--- src/rtl/fb_pkg.sv ---
// Shared constants, command opcodes and FSM state encoding for the
// framebuffer rectangle-fill engine.
package fb_pkg;

  localparam int unsigned FB_WIDTH  = 160;
  localparam int unsigned FB_HEIGHT = 120;
  localparam int unsigned FB_CW     = 8;

  localparam logic [1:0] OP_FILL    = 2'd0;
  localparam logic [1:0] OP_CLEAR   = 2'd1;
  localparam logic [1:0] OP_OUTLINE = 2'd2;

  typedef enum logic [1:0] {
    ST_IDLE,
    ST_SETUP,
    ST_RUN,
    ST_DONE
  } fb_state_e;

endpackage

--- src/rtl/fb_raster_counter.sv ---
// Loadable row-major x/y pixel counter over an inclusive [xa..xb] x [ya..yb]
// window, with advance enable and an optional interior-row x jump (outline).
module fb_raster_counter #(
  parameter int unsigned CW = 8
) (
  input  logic          clk,
  input  logic          rst,
  input  logic          load_i,
  input  logic          adv_i,
  input  logic          jump_en_i,
  input  logic [CW-1:0] xa_i,
  input  logic [CW-1:0] ya_i,
  input  logic [CW-1:0] xb_i,
  input  logic [CW-1:0] yb_i,
  output logic [CW-1:0] x_o,
  output logic [CW-1:0] y_o,
  output logic          last_o
);

  localparam logic [CW-1:0] ONE = CW'(1);

  logic [CW-1:0] x_q, x_d;
  logic [CW-1:0] y_q, y_d;
  logic [CW-1:0] xa_q, ya_q, xb_q, yb_q;
  logic          jump_q;

  assign x_o    = x_q;
  assign y_o    = y_q;
  assign last_o = (x_q == xb_q) && (y_q == yb_q);

  always_comb begin
    x_d = x_q;
    y_d = y_q;
    if (load_i) begin
      x_d = xa_i;
      y_d = ya_i;
    end else if (adv_i && !last_o) begin
      // Row end wins over the jump so a one-column outline degenerates to a fill.
      if (x_q == xb_q) begin
        x_d = xa_q;
        y_d = y_q + ONE;
      end else if (jump_q && (x_q == xa_q) && (y_q != ya_q) && (y_q != yb_q)) begin
        x_d = xb_q;
      end else begin
        x_d = x_q + ONE;
      end
    end
  end

  always_ff @(posedge clk) begin
    if (rst) begin
      x_q    <= '0;
      y_q    <= '0;
      xa_q   <= '0;
      ya_q   <= '0;
      xb_q   <= '0;
      yb_q   <= '0;
      jump_q <= 1'b0;
    end else begin
      x_q <= x_d;
      y_q <= y_d;
      if (load_i) begin
        xa_q   <= xa_i;
        ya_q   <= ya_i;
        xb_q   <= xb_i;
        yb_q   <= yb_i;
        jump_q <= jump_en_i;
      end
    end
  end

endmodule

--- src/rtl/fb_rect_fill.sv ---
// Rectangle fill / clear-screen drawing engine feeding the framebuffer write
// port. Optional outline drawing (cmd_op=2) is enabled by FB_RECT_OUTLINE_EN.
module fb_rect_fill
  import fb_pkg::*;
#(
  parameter int unsigned WIDTH  = FB_WIDTH,
  parameter int unsigned HEIGHT = FB_HEIGHT,
  parameter int unsigned CW     = FB_CW
) (
  input  logic          clk,
  input  logic          rst,
  input  logic          cmd_valid,
  output logic          cmd_ready,
  input  logic [1:0]    cmd_op,
  input  logic [CW-1:0] cmd_x0,
  input  logic [CW-1:0] cmd_y0,
  input  logic [CW-1:0] cmd_x1,
  input  logic [CW-1:0] cmd_y1,
  input  logic [7:0]    cmd_color,
  input  logic          wr_stall,
  output logic [CW-1:0] x_data,
  output logic [CW-1:0] y_data,
  output logic [7:0]    color,
  output logic          write,
  output logic          busy,
  output logic          done
);

  localparam logic [CW-1:0] XMAX = CW'(WIDTH - 1);
  localparam logic [CW-1:0] YMAX = CW'(HEIGHT - 1);

  fb_state_e     state_q, state_d;
  logic          cmd_ready_q, busy_q, done_q, write_q;
  logic [1:0]    op_q;
  logic [CW-1:0] x0_q, y0_q, x1_q, y1_q;
  logic [7:0]    color_q;

  logic          accept;
  logic          load;
  logic          adv;
  logic          last;
  logic          is_clear;
  logic          is_outline;
  logic          empty;
  logic [CW-1:0] xlo, xhi, ylo, yhi;
  logic [CW-1:0] xa, xb, ya, yb;

  assign accept   = cmd_valid && cmd_ready_q;
  assign is_clear = (op_q == OP_CLEAR);

`ifdef FB_RECT_OUTLINE_EN
  assign is_outline = (op_q == OP_OUTLINE);
`else
  assign is_outline = 1'b0;
`endif

  // Normalise corners, then clip the far edge; an off-screen near edge means no pixels.
  always_comb begin
    xlo = (x0_q <= x1_q) ? x0_q : x1_q;
    xhi = (x0_q <= x1_q) ? x1_q : x0_q;
    ylo = (y0_q <= y1_q) ? y0_q : y1_q;
    yhi = (y0_q <= y1_q) ? y1_q : y0_q;
    if (is_clear) begin
      xlo = '0;
      xhi = XMAX;
      ylo = '0;
      yhi = YMAX;
    end
    xa    = xlo;
    ya    = ylo;
    xb    = (xhi > XMAX) ? XMAX : xhi;
    yb    = (yhi > YMAX) ? YMAX : yhi;
    empty = (xa > XMAX) || (ya > YMAX);
  end

  assign adv = (state_q == ST_RUN) && write_q && !wr_stall;

  always_comb begin
    state_d = state_q;
    load    = 1'b0;
    case (state_q)
      ST_IDLE: begin
        if (accept) state_d = ST_SETUP;
      end
      ST_SETUP: begin
        if (empty) begin
          state_d = ST_DONE;
        end else begin
          load    = 1'b1;
          state_d = ST_RUN;
        end
      end
      ST_RUN: begin
        if (adv && last) state_d = ST_DONE;
      end
      ST_DONE: begin
        state_d = ST_IDLE;
      end
      default: state_d = ST_IDLE;
    endcase
  end

  always_ff @(posedge clk) begin
    if (rst) begin
      state_q     <= ST_IDLE;
      cmd_ready_q <= 1'b0;
      busy_q      <= 1'b0;
      done_q      <= 1'b0;
      write_q     <= 1'b0;
      op_q        <= OP_FILL;
      x0_q        <= '0;
      y0_q        <= '0;
      x1_q        <= '0;
      y1_q        <= '0;
      color_q     <= '0;
    end else begin
      state_q     <= state_d;
      cmd_ready_q <= (state_d == ST_IDLE);
      busy_q      <= (state_d != ST_IDLE);
      done_q      <= (state_d == ST_DONE);
      write_q     <= (state_d == ST_RUN);
      if (accept) begin
        op_q    <= cmd_op;
        x0_q    <= cmd_x0;
        y0_q    <= cmd_y0;
        x1_q    <= cmd_x1;
        y1_q    <= cmd_y1;
        color_q <= cmd_color;
      end
    end
  end

  fb_raster_counter #(
    .CW(CW)
  ) u_cnt (
    .clk      (clk),
    .rst      (rst),
    .load_i   (load),
    .adv_i    (adv),
    .jump_en_i(is_outline),
    .xa_i     (xa),
    .ya_i     (ya),
    .xb_i     (xb),
    .yb_i     (yb),
    .x_o      (x_data),
    .y_o      (y_data),
    .last_o   (last)
  );

  assign cmd_ready = cmd_ready_q;
  assign busy      = busy_q;
  assign done      = done_q;
  assign write     = write_q;
  assign color     = color_q;

endmodule

--- config.mk ---
export PLATFORM = ihp-sg13g2
export DESIGN_NAME = fb_rect_fill
export DESIGN_NICKNAME = d
export VERILOG_FILES = /design/src/rtl/fb_pkg.sv /design/src/rtl/fb_raster_counter.sv /design/src/rtl/fb_rect_fill.sv
export SDC_FILE = /design/constraint.sdc
export NUM_CORES = 1
export LEC_CHECK = 0
export CORE_MARGIN = 20
export CORE_UTILIZATION = 60
export DETAILED_ROUTE_END_ITERATION = 6
export DONT_BUFFER_PORTS = 1
export PLACE_DENSITY_LB_ADDON = 0.15
export SLEW_MARGIN = 20
export SYNTH_ARGS = -nofsm -noshare
export SYNTH_HDL_FRONTEND = slang
export SYNTH_SLANG_ARGS = --single-unit
--- constraint.sdc ---
create_clock -name clk -period 2.8 [get_ports clk]
set_input_delay 0.28 -clock clk [delete_from_list [all_inputs] [get_ports clk]]
set_output_delay 0.28 -clock clk [all_outputs]
set_load 0.02 [all_outputs]
==> flow_summary.yaml, run 1 <==
outcome:
  status: "complete, but fails checks"
  violations: "fanout limit"
placement:
  dpl.hpwl_mm: 12.87
  portBuffers: 0
  place.gp.congestion: 0.5506
clock_network:
  clock-root-buffer: "buf_4"
  cts_buffer_depth: 2
  cts_setup_buffers: 0
  clock_sinks: 87
  cts_hold_buf: 0
  cts_made_buffers: 17
  clk_pin_slew_ps: 40
  cts_tree: "done"
  cts_resized: 0
  cts_htree_levels: 4
  clk_latency_ps: 340
synthesis:
  ys_seq_area_share_pct: 44.85
  synthFlopType: "dfrbpq_1"
  syn_inst: 611
  avgSynthCellArea_um2: 15.55
  synthDistinctLibCells: 37
  synthesis.area_um2: 9504
  yosys_register_bits: 87
  synth_area_leaders: "dfrbpq_1 45%, nand2_1 8.3%, a21oi_1 7.3%, mux2_1 4.8%, nor2_1 3.1%"
  yosysWarnings: 1
  yosysMostFrequentCell: "nand2_1"
  synth_top_area_share_pct: 44.85
  yosys.area.top_type: "dfrbpq_1"
  synth_commonest_cells: "109 x nand2_1, 87 x dfrbpq_1, 76 x a21oi_1"
power_and_ir_drop:
  pwr-share-seq_pct: 59.9
  p_per_area_nw_per_um2: 304.7
  combPwrFrac_pct: 15.6
  p_leak_nw: 353.9
  p_int_mw: 2.440
  vdd_drop_max_mv: 4.873
  power_switching_uw: 667.9
  switching_share_pct: 21.49
  p_clk_share_pct: 24.5
worst_hold_path:
  holdPathStages: 1
  hp-class: "in -> reg"
timing:
  timing.hold.ws_ps: 2.347
  finalCritPeriodShare_pct: 78.35
  finalSetupViolCount: 0
  skew_ps: 5.535
  slew_headroom_pct: 85.52
  drv_slew: 0
  final.min_clock_period_ps: 2194
  hold_viol: 0
  drv_fanout: 1
  finalSetupTns_ps: 0
  rsz0062_at_grt: "false"
  tightest_slew_ps: 363.0
  fmax_mhz: 455.8
worst_setup_path:
  slowest_stage: "nor4_2"
  crit_chain: "xnor2_1 > nand4_1 > nor4_2 > inv_2 > a221oi_1 > or4_1 > buf_1 > buf_1 > o21ai_1 > a221oi_1"
  start_kind: "register"
  critPathKind: "reg -> reg"
  critPathMaxStageDelay_ps: 310
  arrival_ps: 2390
  reg2reg_depth: 10
  endpoint_kind: "register"
  cp_data_required_time_ps: 3000
  cp_max_fo: 8
global_routing:
  grt_pass1_vias: 4300
  grt_start_max_net_pins: 79
  grt_pass1_wl_mm: 26.93
  overflow: 0
  grt_use_total_pct: 8.240
  antenna_found_initial: 0
floorplan:
  well_tap_count: 0
  row_count: 32
  die_h_um: 165.9
  core-area_um2: 15150
  die-area_um2: 27510
  num_io_pins: 74
  start_util_pct: 62.72
  die_w_um: 165.9
detailed_routing:
  dr_total_vias: 4180
  dr.pass1.iters: 4
  antenna_left: 0
  routed_via_density: 5.938
  drt-total-wl_mm: 16.55
  wl_per_cell_um: 23.50
  drt_iter0_markers: 195
  drc: 0
layout:
  diodes: 0
  syn2layout_area_growth_pct: 7.350
  nNetsFinal: 743
  drive_gt1_share_pct: 5.256
run:
  drv_cap: 0
critical path: cells and delay by family (launching register included):
family	cells	cell delay, ps
AND/OR/NAND/NOR	3	780
AO/OA/AOI/OAI	3	450
buffers and inverters	3	440
flip-flops	1	260
XOR/XNOR	1	130
power groups by stage:
stage	clock, mW	sequential, mW	combinational, mW
after floorplan	0	1.85	0.454
after global placement	0	1.88	0.465
after detailed placement	0	1.88	0.477
after CTS	0.781	1.86	0.479
after global routing	0.822	1.87	0.535
final	0.762	1.86	0.486
layout by cell type, fill, tap and decap left out, types with 3 or more instances in the layout:
cell      count
a21oi_1      76
a21oi_2       4
a221oi_1     15
and2_1       13
and4_1        4
buf_1        29
buf_8        16
dfrbpq_1     87
inv_1        29
mux2_1       25
nand2_1     109
nand2_2       5
nand2b_1     16
nand3_1      15
nand3b_1      3
nand4_1      10
nor2_1       40
nor2b_1       9
nor3_1       18
nor3_2        7
nor4_1        5
o21ai_1      28
or2_1         6
tiehi        87
xnor2_1      15
xor2_1       19
through the flow:
step                cells  power [mW]  cell area [µm²]  worst slack (ps)  util [%]
floorplan             697       2.308            10130              1165         -
CTS                   704       3.122            10200             658.1     67.33
finish                704       3.108            10200             606.1     67.33
global placement      678       2.342             9761             779.8     64.42
global route          704       3.226            10200             450.0     67.33
detailed placement    678       2.357             9761             679.6     64.42
sequential cells by signal (all words and copies together), names as in the netlist:
name        cells
color           8
u_cnt.x_o       8
u_cnt.xa_q      8
u_cnt.xb_q      8
u_cnt.y_o       8
x0_q            8
x1_q            8
y0_q            8
y1_q            8
u_cnt.yb_q      7
op_q            2
state_q         2
busy            1
cmd_ready       1
done            1
write           1
final timing paths:
kind,to,slack (ps),from
max,u_cnt.x_o[3],610,y0_q[4]
min,cmd_ready,2,rst
max reg2reg,u_cnt.x_o[3],610,y0_q[4]
min reg2reg,u_cnt.xa_q[4],300,u_cnt.xa_q[4]
kinds of logic after synthesis:
logic type	count (synthesis)	share of synthesized area, %
compound gates	127	13.33
xor+xnor	34	5.193
buf+inv	69	7.293
flops	87	44.85
mux	25	4.773
other cells	1	0.07637
simple gates	268	24.49
routing by layer:
metal	track usage (%)	wire, µm
Metal2	19.37	8117
Metal3	13.91	7929
Metal4	0.3085	499
Metal5	0	0
final cells by class:
cell class / instances / area, µm²
multi-input combinational: 454 / 4541
clock inverter: 9 / 48.99
timing repair buffer: 29 / 210.5
clock buffer: 17 / 391.9
sequential: 87 / 4262
fill: 746 / 4952
tie: 87 / 631.4
inverter: 21 / 116.1
(Power assumes the default switching activity.)
==> inputs of run 2 (changes only) <==
CORE_UTILIZATION = 57   (was 60)
clock period = 2 ns   (was 2.8 ns; I/O delays follow)
==> flow_summary.yaml, run 2 (same netlist as run 1, synthesis figures left out) <==
worst_setup_path:
  critPathMaxStageDelay_ps: 260
  r2r_slack_ps: 110
  reg2reg_depth: 10
  cp_max_fo: 8
  critical_path_buf_inv_count: 3
  critPathKind: "reg -> reg"
  critPathMostFrequentCell: "a221oi_1"
  endpoint_kind: "register"
  cp_data_required_time_ps: 2200
  crit_chain: "xnor2_1 > nand4_1 > nor4_2 > inv_2 > a221oi_1 > or4_1 > buf_8 > buf_1 > o21ai_1 > a221oi_1"
  slowest_stage: "dfrbpq_1"
  start_kind: "register"
  arrival_ps: 2090
  crit_family: "simple AND/OR/NAND/NOR gates"
  cp.depth: 10
global_routing:
  overflow: 0
  grt_pass1_vias: 4524
  grt_pass1_wl_mm: 28.41
  grt_start_max_net_pins: 78
  antenna_found_initial: 0
  grt_use_total_pct: 8.639
power_and_ir_drop:
  p_per_area_nw_per_um2: 402.9
  p_leak_nw: 368.7
  vdd_drop_max_mv: 7.122
run:
  drv_cap: 0
timing:
  timing.hold.ws_ps: 52.09
  final.min_clock_period_ps: 1889
  fmax_mhz: 529.3
  finalCritPeriodShare_pct: 94.46
  drv_fanout: 1
  drv_slew: 0
  skew_ps: 9.743
  finalSetupViolCount: 0
  tightest_slew_ps: 290.7
  hold_viol: 0
  slew_headroom_pct: 88.41
floorplan:
  die_h_um: 169.1
  start_util_pct: 59.23
  well_tap_count: 0
  die-area_um2: 28600
  die_w_um: 169.1
  core-area_um2: 16050
  num_io_pins: 74
  row_count: 33
worst_hold_path:
  holdPathStages: 3
  hp-class: "in -> reg"
layout:
  multi_input_area_um2: 4560
  layout_common_cells: "109 x nand2_1, 87 x tiehi, 86 x dfrbpq_1, 75 x a21oi_1, 49 x buf_1"
  nNetsFinal: 812
  seq_area_um2: 4264
  diodes: 0
  final_common_cell: "nand2_1"
  syn2layout_area_growth_pct: 17.41
  drive_gt1_share_pct: 6.210
  fillers: 748
  fin_area_um2: 11160
outcome:
  status: "complete, but fails checks"
  violations: "fanout limit"
placement:
  dpl_cell_area_um2: 9892
  portBuffers: 0
  dpl.hpwl_mm: 13.21
  place.gp.congestion: 0.5618
detailed_routing:
  wl_per_cell_um: 23.60
  drc: 0
  wl_metal2_mm: 9.081
  wl_metal3_mm: 8.575
  drt_iter0_markers: 262
  dr_total_vias: 4474
  routed_via_density: 5.788
  metal4_length_um: 586
  dr.pass1.iters: 4
  routed.top_layer: "Metal4"
  drt-total-wl_mm: 18.24
  antenna_left: 0
clock_network:
  cts_buffer_depth: 2
  clock-root-buffer: "buf_4"
  clock_sinks: 87
  clk_latency_ps: 340
  cts_made_buffers: 17
  cts_htree_levels: 4
  cts_tree: "done"
  clk_pin_slew_ps: 40
==> run 2: cell count changes in the layout (fill, tap and decap cells not counted), moves of 2 or more <==
cell / delta
buf_1: +20
buf_2: +3
buf_8: +2
dlygate4sd3_1: +43
==> run 2: repair_timing <==
action | in CTS | in global routing
hold buffers | 43 | 0
hold endpoints to repair | 77 | 0
setup endpoints to repair | 0 | 23
setup buffers | 0 | 3
resized for setup | 0 | 6
==> run 2: per-layer routing <==
metal   vias up  track usage (%)
Metal2     2004            20.83
Metal3       96            14.32
Metal1     2374                -
Metal4        0           0.1601
Metal5        -                0
==> run 2: cell type report <==
class	instances	share of cell area (%)
timing repair buffer	98	10.28
clock buffer	17	3.512
tie	87	5.659
multi-input combinational	454	40.86
clock inverter	9	0.4390
sequential	87	38.21
inverter	21	1.041
==> run 2: power by group <==
| part | switching, mW | total, mW | internal (mW) |
|---|---|---|---|
| clock | 0.458 | 1.08 | 0.617 |
| combinational | 0.429 | 0.814 | 0.385 |
| sequential | 0.105 | 2.61 | 2.50 |
| total | 0.991 | 4.50 | 3.50 |
==> run 2: final timing paths <==
path                 start       endpoint
min                    rst  u_cnt.xb_q[1]
max                y1_q[5]   u_cnt.x_o[2]
min reg2reg  u_cnt.xa_q[6]  u_cnt.xa_q[6]
max reg2reg        y1_q[5]   u_cnt.x_o[2]
==> run 2: per-stage QoR <==
stage	power, mW	setup slack (ps)	util (%)	TNS, ps	std cells
after floorplan	3.231	364.9	-	0	697
after global placement	3.321	171.5	61.65	0	690
after detailed placement	3.345	78.13	61.65	0	690
after CTS	4.494	24.23	68.77	0	759
after global routing	4.677	-1.910	69.54	-1.910	773
final	4.496	110.8	69.54	0	773
==> run 2: worst min-delay path: stages <==
cell and delay, ps:
inv_1 70, o21ai_1 60, a21oi_1 30
==> inputs of run 3 (changes only) <==
clock period = 1.7 ns   (was 2 ns; I/O delays follow)
==> flow_summary.yaml, run 3 (same netlist as run 1, synthesis figures left out) <==
timing:
  finalSetupViolCount: 2
  rsz0062_at_grt: "true"
  skew_ps: 4.624
  finalCritPeriodShare_pct: 102.0
  fmax_mhz: 576.9
  finalWorstSetupSlack_ps: -33.36
  finalSetupTns_ps: -35.99
  drv_slew: 0
  timing.hold.ws_ps: -109.5
  hold_viol: 33
  drv_fanout: 1
  slew_headroom_pct: 89.46
  tightest_slew_ps: 264.3
  final.min_clock_period_ps: 1733
power_and_ir_drop:
  vdd_drop_max_mv: 10.57
  p_per_area_nw_per_um2: 432.2
  switching_share_pct: 22.07
  pwr-share-seq_pct: 55.3
  power_switching_mw: 1.209
  p_leak_nw: 312.5
  p_int_mw: 4.268
  combPwrFrac_pct: 21.6
  p_clk_share_pct: 23.1
detailed_routing:
  drc: 0
  dr.pass1.iters: 4
  drt_iter0_markers: 341
  dr_total_vias: 5104
  antenna_left: 0
  drt-total-wl_mm: 20.93
  wl_per_cell_um: 23.79
  routed_via_density: 5.800
worst_setup_path:
  cp_data_required_time_ps: 1910
  arrival_ps: 1940
  r2r_end: "u_cnt.x_o[6]"
  cp_max_fo: 7
  start_kind: "register"
  r2r_start: "x1_q[2]"
  r2r_slack_ps: -30
  endpoint_kind: "register"
  reg2reg_depth: 10
  critPathKind: "reg -> reg"
outcome:
  status: "complete, but fails checks"
  violations: "hold timing, fanout limit, setup timing"
layout:
  syn2layout_area_growth_pct: 33.33
  fillers: 614
  drive_gt1_share_pct: 11.59
  nNetsFinal: 919
  layout_common_cells: "105 x nand2_1, 92 x buf_1, 87 x tiehi, 86 x dlygate4sd3_1, 78 x dfrbpq_1"
  finish.utilization_pct: 78.97
  final_common_cell: "nand2_1"
  diodes: 0
clock_network:
  clk_latency_ps: 340
  cts_tree: "done"
  clock_sinks: 87
  clk_pin_slew_ps: 30
  cts_htree_levels: 4
  cts_hold_buf: 86
  clock-root-buffer: "buf_4"
  cts_buffer_depth: 2
  cts_made_buffers: 17
global_routing:
  grt.busiest_layer: "Metal2"
  overflow: 0
  metal2_usage_pct: 26.59
  grt_start_max_net_pins: 79
  antenna_found_initial: 0
  grt_use_total_pct: 10.08
  metal3_usage_pct: 14.77
  grt_pass1_vias: 5005
  grt_pass1_wl_mm: 33.13
  grt_use_metal4_pct: 0.4482
placement:
  dpl.hpwl_mm: 13.88
  place.gp.congestion: 0.5506
  portBuffers: 0
floorplan:
  well_tap_count: 0
  row_count: 33
  core-area_um2: 16050
  die_h_um: 169.1
  start_util_pct: 59.23
  num_io_pins: 74
  die-area_um2: 28600
  die_w_um: 169.1
worst_hold_path:
  hp-class: "in -> reg"
  min_to: "u_cnt.x_o[7]"
  hp-start: "rst"
  holdPathStages: 1
run:
  drv_cap: 0
[run 3: cell count changes in the layout (fill, tap and decap cells not counted), moves of 3 or more]
| cell | previous run | this run |
|---|---|---|
| buf_1 | 49 | 92 |
| nand2_2 | 5 | 9 |
| dlygate4sd3_1 | 43 | 86 |
| a21oi_2 | 5 | 16 |
| buf_4 | 2 | 5 |
| nor3_1 | 17 | 13 |
| nand2_1 | 109 | 105 |
| dfrbpq_2 | 1 | 9 |
| buf_2 | 3 | 13 |
| a21oi_1 | 75 | 64 |
| buf_8 | 18 | 25 |
| dfrbpq_1 | 86 | 78 |
| nor3_2 | 8 | 12 |
[run 3: area by class of cell]
class | instances | area, µm² | area share [%]
repair buffers | 205 | 2506 | 19.77
clock buffers | 17 | 391.9 | 3.093
inverters | 21 | 119.8 | 0.9450
flip-flops and latches | 87 | 4278 | 33.76
tie cells | 87 | 631.4 | 4.983
multi-input cells | 454 | 4696 | 37.06
clock inverters | 9 | 48.99 | 0.3866
[run 3: how the worst max path moves through the flow]
stage / startpoint / depth (start not counted) / endpoint
floorplan: y1_q[4] / 10 / u_cnt.x_o[6]
global placement: y1_q[4] / 10 / u_cnt.yb_q[5]
detailed placement: x1_q[2] / 11 / u_cnt.yb_q[6]
CTS: x1_q[2] / 11 / u_cnt.x_o[1]
global route: x1_q[2] / 11 / u_cnt.y_o[5]
finish: x1_q[2] / 10 / u_cnt.x_o[6]
[run 3: power by group through the flow]
| stage | Combinational, mW | Clock (mW) | Sequential, mW |
|---|---|---|---|
| floorplan | 0.748 | 0 | 3.05 |
| global placement | 0.916 | 0 | 3.05 |
| finish | 1.18 | 1.27 | 3.03 |
| detailed placement | 0.943 | 0 | 3.05 |
| global route | 1.29 | 1.36 | 3.04 |
| CTS | 1.09 | 1.28 | 3.02 |
[run 3: critical path: stages (launching register included)]
cell	delay, ps
dfrbpq_2	210
nor2b_2	90
a221oi_1	100
nand3b_1	180
a221oi_1	220
nor3_2	100
buf_1	80
or4_1	240
buf_8	110
a221oi_1	160
a21oi_1	110
[run 3: through the flow]
step                cell area [µm²]  hold WS (ps)  total power [mW]  setup WS (ps)  cells
floorplan                     10130         275.8             3.801          64.87    697
global placement              10350         263.0             3.963          29.00    743
detailed placement            10350         264.8             3.994         -78.44    743
CTS                           12280        -80.74             5.401          9.139    861
global route                  12670        -114.7             5.687         -114.1    880
finish                        12670        -109.5             5.477         -33.36    880
[run 3: what timing repair did]
item | in CTS | in global routing
pin swaps | 7 | 33
endpoints found under the hold margin | 77 | 33
setup buffers | 6 | 19
endpoints found under the setup margin | 22 | 45
gates resized for setup | 7 | 52
[run 3: routing by layer]
| metal | part of all wire (%) | up-vias | routed length, µm |
|---|---|---|---|
| Metal5 | 0.014 | - | 3 |
| Metal4 | 5.5 | 2 | 1148 |
| Metal3 | 42 | 203 | 8780 |
| Metal2 | 53 | 2309 | 11000 |
| Metal1 | - | 2590 | - |
